**src/rtl/iram_loadable.sv**
```systemverilog
// iram_loadable: loadable 16-bit instruction RAM with post-reset clear sweep and byte-stream load port.
// Define IRAM_REG_READ_EN for a registered (1-cycle) fetch path; default is a combinational fetch.
module iram_loadable #(
    parameter int          ADDR_W    = 8,
    parameter int          DEPTH     = 128,
    parameter logic [15:0] FILL_WORD = 16'h0000
) (
    input  logic              clk_i,
    input  logic              rst_ni,
    input  logic [ADDR_W-1:0] addr_i,
    output logic [15:0]       q_o,
    output logic              misalign_o,
    output logic              oor_o,
    output logic              busy_o,
    input  logic              ld_start_i,
    input  logic              ld_valid_i,
    input  logic [7:0]        ld_data_i,
    input  logic              ld_last_i,
    output logic              ld_ready_o,
    output logic [ADDR_W-1:0] ld_count_o,
    output logic              ld_err_o
);
    localparam int PW = (DEPTH > 1) ? $clog2(DEPTH) : 1;

    typedef enum logic [1:0] {CLEAR, IDLE, LOAD_LO, LOAD_HI} state_t;

    state_t            state_q, state_d;
    logic [PW-1:0]     ptr_q, ptr_d;
    logic [7:0]        hold_q, hold_d;
    logic [ADDR_W-1:0] cnt_q, cnt_d;
    logic              err_q, err_d;
    logic              we;
    logic [15:0]       wdata;
    logic [15:0]       mem [DEPTH];
    logic [ADDR_W-2:0] idx;
    logic [15:0]       rd_data;
    logic              accept;
    logic              last_ptr;

    assign idx        = addr_i[ADDR_W-1:1];
    assign misalign_o = addr_i[0];
    assign oor_o      = {1'b0, idx} >= ADDR_W'(DEPTH);
    assign busy_o     = state_q != IDLE;
    assign ld_ready_o = state_q == LOAD_LO || state_q == LOAD_HI;
    assign ld_count_o = cnt_q;
    assign ld_err_o   = err_q;
    assign accept     = ld_valid_i && ld_ready_o;
    assign last_ptr   = ptr_q == PW'(DEPTH - 1);
    assign rd_data    = (busy_o || oor_o) ? FILL_WORD : mem[idx[PW-1:0]];

    always_comb begin
        state_d = state_q;
        ptr_d   = ptr_q;
        hold_d  = hold_q;
        cnt_d   = cnt_q;
        err_d   = err_q;
        we      = 1'b0;
        wdata   = FILL_WORD;
        case (state_q)
            CLEAR: begin
                we      = 1'b1;
                ptr_d   = last_ptr ? '0 : ptr_q + PW'(1);
                state_d = last_ptr ? IDLE : CLEAR;
            end
            IDLE: begin
                if (ld_start_i) begin
                    ptr_d   = '0;
                    cnt_d   = '0;
                    err_d   = 1'b0;
                    state_d = LOAD_LO;
                end
            end
            LOAD_LO: begin
                if (accept) begin
                    hold_d = ld_data_i;
                    // An odd-length program pads its final word's high byte with fill.
                    if (ld_last_i) begin
                        we      = 1'b1;
                        wdata   = {FILL_WORD[15:8], ld_data_i};
                        cnt_d   = cnt_q + ADDR_W'(1);
                        err_d   = 1'b1;
                        state_d = IDLE;
                    end else begin
                        state_d = LOAD_HI;
                    end
                end
            end
            LOAD_HI: begin
                if (accept) begin
                    we    = 1'b1;
                    wdata = {ld_data_i, hold_q};
                    cnt_d = cnt_q + ADDR_W'(1);
                    if (ld_last_i) begin
                        state_d = IDLE;
                    end else if (last_ptr) begin
                        err_d   = 1'b1;
                        state_d = IDLE;
                    end else begin
                        ptr_d   = ptr_q + PW'(1);
                        state_d = LOAD_LO;
                    end
                end
            end
        endcase
    end

    always_ff @(posedge clk_i) begin
        if (!rst_ni) begin
            state_q <= CLEAR;
            ptr_q   <= '0;
            hold_q  <= '0;
            cnt_q   <= '0;
            err_q   <= 1'b0;
        end else begin
            state_q <= state_d;
            ptr_q   <= ptr_d;
            hold_q  <= hold_d;
            cnt_q   <= cnt_d;
            err_q   <= err_d;
        end
    end

    always_ff @(posedge clk_i) begin
        if (rst_ni && we) mem[ptr_q] <= wdata;
    end

`ifdef IRAM_REG_READ_EN
    logic [15:0] q_q;
    always_ff @(posedge clk_i) begin
        q_q <= !rst_ni ? FILL_WORD : rd_data;
    end
    assign q_o = q_q;
`else
    assign q_o = rd_data;
`endif

endmodule

```
**config.mk**
```make
export PLATFORM = ihp-sg13g2
export DESIGN_NAME = iram_loadable
export DESIGN_NICKNAME = d
export VERILOG_FILES = /design/src/rtl/iram_loadable.sv
export SDC_FILE = /design/constraint.sdc
export NUM_CORES = 2
export LEC_CHECK = 0
export ABC_AREA = 1
export BUFFER_PORTS_ARGS = -buffer_cell sg13g2_buf_4
export CORE_MARGIN = 20
export CORE_UTILIZATION = 55
export DETAILED_ROUTE_END_ITERATION = 16
export GPL_ROUTABILITY_DRIVEN = 0
export PLACE_DENSITY = 0.73
export SLEW_MARGIN = 15
export SYNTH_ARGS = -nofsm -noshare
export SYNTH_HDL_FRONTEND = slang
export SYNTH_SLANG_ARGS = --single-unit
```
**constraint.sdc**
```tcl
create_clock -name clk_i -period 5.16 [get_ports clk_i]
set_clock_uncertainty 0.15 [all_clocks]
set_input_delay 0.774 -clock clk_i [delete_from_list [all_inputs] [get_ports clk_i]]
set_output_delay 0.774 -clock clk_i [all_outputs]
set_load 0.05 [all_outputs]
```
==> results list <==
* Detailed-route vias per instance: 6.11
- Total clock buffers created by CTS: 341
- In this run, post-CTS repair resized a total of 0 instances.
- Wirelength per Cell: 29.8 um
- Detailed routing placed a total of 26.6 mm of wire on Metal4.
- The number of max-fanout violations in the final report came to 1.
* Fraction of final layout cells sized beyond drive strength 1: 13.7%
- Width of the die: 652 um
- Insertion delay to the later sink of the worst-skew pair: 0.47 ns
- Violations in the final reports: fanout limit
* Achievable frequency: 0.226 GHz
* Relative area change from synthesis to final layout: 8.99%
* Number of nets in the layout: 14900
* P_int: 32.2 mW
* Final critical-path required period: 4.43 ns
- Pin count of the biggest net entering global routing: 17
- Crit path depth: 16
* Sequential area share after synthesis: 49.4%
- Area enclosed by the die boundary: 0.425 sq mm
- Broken down by cell family, the worst path's largest delay share belongs to simple AND/OR/NAND/NOR gates.
* Yosys reg bits: 2074
- In the routed design, unresolved DRC markers number 0.
* Arrival time worst endpoint: 3.50 ns
- Total routed wirelength: 444 mm
- In this run the number of H-tree levels came out at 6.
- Worst hold slack: 0.134 ns
- Die H: 652 um
- GRT Util Overall: 13.0%
- Via count of the first global-routing pass: 88800
- For this run the aggregate overflow at the end of global routing stands at 0.
* Violation count after the first detailed-routing iteration: 6098
- Worst reg-to-reg path cell count: 13
* Buffer cell driving the clock tree root: sg13g2_buf_16
- Number of slew-limit violations in the final report: 0
- Non-Filler Instances: 14900
- Net Switching: 6.39 mW
- Number of antenna-violating nets in the routed design: 0
- The worst hold path belongs to the class flip-flop to flip-flop.
* Element type at the critical path end: output port
- Proportion of power drawn by combinational gates: 4.5%
* Type of the worst setup path: input port to output port
- The clock network is responsible for 39.0% of the overall power.
- In this run the critical register-to-register path is launched from state_q[1].
- Transition time at the pin with the least slew margin: 1.61 ns
* R2r setup slk: 1.55 ns
- Cell with the largest stage delay on the worst path: sg13g2_inv_1
* Setup TNS: 0 ns
- Post-CTS repair timing setup buffer count: 0
- On the worst path, the slowest cell contributes a delay of 0.40 ns.
- Clock-pin slew was measured on the worst setup and hold paths at 0.02 ns.
- After synthesis the cells add up to 0.206 sq mm.
* Power Dens Cells: 172 mW/mm^2
* Count of final setup violators: 0
- The initial antenna violation count is 4.
- Summed over all cells, the static leakage comes to 10400 nW.
* Result of the run: finished, violations left
- The endpoint identified for the worst register-to-register timing path is mem[36][2].
- The critical path ends at q_o[5].
* Cell-by-cell trace of the critical path: buf_4, inv_1, buf_8, buf_1, buf_1, nand3b_1, nand2_1, nand2_1, nand3_1, nand3_1, nand2_1, nand2_1, nand3_1, nand2_1, nor2b_1, buf_4
* Final hold viol count: 0
- In this run the deepest clock path goes through 4 buffers.
- Number of iterations in the first detailed-routing pass: 5
- Maxcap violations: 0
- Worst Path Max Fanout: 8
- Power comes to 38.6 mW.
- Of the available clock period, the critical path in the final layout requires 85.8%.
- Counting tap cells, the placed design contains a total of 14600 instances.
- CP startpoint kind: input port
* Placed wire-length estimate after detailed placement: 342 mm
- Of the total power, the share spent switching nets is 16.5%.
- The first global-routing pass estimated 660 mm of wire.
- Cell with the most instances on the worst path: sg13g2_nand2_1
* Routed length on Metal2: 216 mm
- Summing over every cut layer, the via total after detailed routing is 91100.
- Slew headroom: 35.7%
* Count of clock tree sinks: 2074
- IR analysis of the VDD net gives a maximum drop of 8370 uV.
- Number of instances in the synthesized netlist: 12000
- The core region is 0.372 sq mm.
- Each instance of the synthesized netlist takes up on average 17.1 sq um.
- Combined buffer and inverter count along the critical path: 6
- Metal3 routed wirelength: 201 mm
* Library cells used by synthesis: 28
* Beginning of the critical path: addr_i[3]
* Total number of yosys warnings: 1
* Tap cells: 0
- TritonCTS built the clock tree.
- Of the total power, registers draw 56.5%.
- # IOs: 50
- Setup repair after global routing missed its margin: no
- Starting density of the core: 55.3%
- The floorplan has 161 rows.
- Counting the fill cells in the layout gives 19200.
* Worst path required time: 4.24 ns
- Number of I/O port buffers: 46
* Quantity of hold-fixing buffers added after cts: 0
==> Yosys cell counts (all sizes together) <==
library cell / count / area (sq um)
o21ai: 2378 / 21600
and3: 4 / 50.8
a221oi: 2 / 29.0
a21oi: 402 / 3650
a21o: 5 / 63.5
nand3: 1443 / 13100
tiehi: 1 / 7.26
a22oi: 8 / 86.8
and2: 3 / 27.2
tielo: 1 / 7.26
nand2b: 831 / 7540
inv: 444 / 2460
dfrbpq: 2074 / 102000
nor2: 310 / 2260
nor3: 63 / 601
nand2: 2586 / 24300
nand3b: 184 / 2340
buf: 1282 / 25900
nor2b: 16 / 145
==> kinds of logic (layout without fill, tap and decap cells) <==
logic type / Yosys count / after routing / synth area share [%]
flops: 2074 / 2074 / 49.4
compound gates: 2795 / 2795 / 12.3
buf+inv: 1726 / 2521 / 13.8
simple gates: 5440 / 5440 / 24.5
other cells: 2 / 2078 / 0.00706
==> tightest hold or removal path, delay by kind of cell (launching register included) <==
kind               cells  cell delay [ns]
AOI/OAI and AO/OA      1             0.04
DFF                    1             0.18
and+or+nand+nor        1             0.04
==> metal layers <==
metal | global-route usage [%] | vias to the layer above | share of wire [%]
Metal3 | 21.5 | 3331 | 45
Metal4 | 0.661 | 49 | 6.0
Metal2 | 30.7 | 42700 | 49
Metal1 | - | 45000 | -
Metal5 | 0.00710 | - | 0.095
==> worst min-delay path by stage <==
stage	start	to	slack (ns)	cells past startpoint
final	mem[51][10]	mem[51][10]	0.13	2
after global routing	ld_start_i	ld_err_o	0.14	2
after CTS	ld_start_i	ld_err_o	0.13	2
after floorplan	mem[100][11]	mem[100][11]	0.11	2
after detailed placement	mem[24][2]	mem[24][2]	0.13	2
after global placement	mem[8][3]	mem[8][3]	0.12	2
==> state kept, by name, indices dropped and copies added (netlist names) <==
register    count
hold_q          8
ld_count_o      8
ld_err_o        1
mem          2048
ptr_q           7
state_q         2
==> cell usage in the layout (no fill, tap or decap) <==
| master | Yosys | final |
|---|---|---|
| sg13g2_buf_1 | 303 | 1573 |
| sg13g2_nor2_2 | 3 | 3 |
| sg13g2_a21oi_1 | 402 | 402 |
| sg13g2_dfrbpq_1 | 2074 | 2074 |
| sg13g2_inv_8 | 3 | 3 |
| sg13g2_nor2_1 | 307 | 307 |
| sg13g2_and2_1 | 3 | 3 |
| sg13g2_nor3_1 | 59 | 59 |
| sg13g2_nand3_1 | 1443 | 1443 |
| sg13g2_o21ai_1 | 2378 | 2378 |
| sg13g2_tielo | 1 | 1 |
| sg13g2_antennanp | 0 | 3 |
| sg13g2_nand3b_1 | 184 | 184 |
| sg13g2_nand2b_1 | 831 | 831 |
| sg13g2_and3_1 | 4 | 4 |
| sg13g2_nand2_1 | 1062 | 1062 |
| sg13g2_nor2b_1 | 16 | 16 |
| sg13g2_a21o_1 | 5 | 5 |
| sg13g2_inv_2 | 1 | 1 |
| sg13g2_a221oi_1 | 2 | 2 |
| sg13g2_nand2_2 | 1524 | 1524 |
| sg13g2_buf_8 | 20 | 13 |
| sg13g2_buf_16 | 365 | 354 |
| sg13g2_inv_1 | 440 | 440 |
| sg13g2_buf_4 | 234 | 55 |
| sg13g2_buf_2 | 360 | 82 |
| sg13g2_nor3_2 | 4 | 4 |
| sg13g2_tiehi | 1 | 2074 |
| sg13g2_a22oi_1 | 8 | 8 |
==> power groups by stage <==
| stage | clock network, mW | registers [mW] | logic, mW |
|---|---|---|---|
| after floorplan | 0 | 22.0 | 1.20 |
| after global placement | 0 | 22.0 | 1.64 |
| after detailed placement | 0 | 22.0 | 1.65 |
| after CTS | 15.1 | 21.8 | 1.66 |
| after global routing | 15.6 | 21.8 | 1.89 |
| final | 15.1 | 21.8 | 1.73 |
==> final cells by class <==
| cell class | count | area (sq um) | share of cell area [%] |
|---|---|---|---|
| Clock buffer | 354 | 16100 | 7.16 |
| Antenna cell | 3 | 16.3 | 0.00728 |
| Multi-Input combinational cell | 8235 | 75700 | 33.8 |
| Tie cell | 2075 | 15100 | 6.72 |
| Timing Repair Buffer | 1723 | 13300 | 5.92 |
| Sequential cell | 2074 | 102000 | 45.3 |
| Inverter | 444 | 2460 | 1.10 |
==> per-stage QoR <==
| step | util [%] | worst slack (ns) | area (sq um) |
|---|---|---|---|
| after CTS | 60.3 | 0.724 | 224000 |
| after floorplan | - | 2.13 | 221000 |
| after detailed placement | 56.0 | 0.730 | 208000 |
| after global routing | 60.3 | 0.516 | 224000 |
| final | 60.3 | 0.732 | 224000 |
| after global placement | 56.0 | 0.747 | 208000 |
No activity file was read; power rests on OpenSTA's default activity.
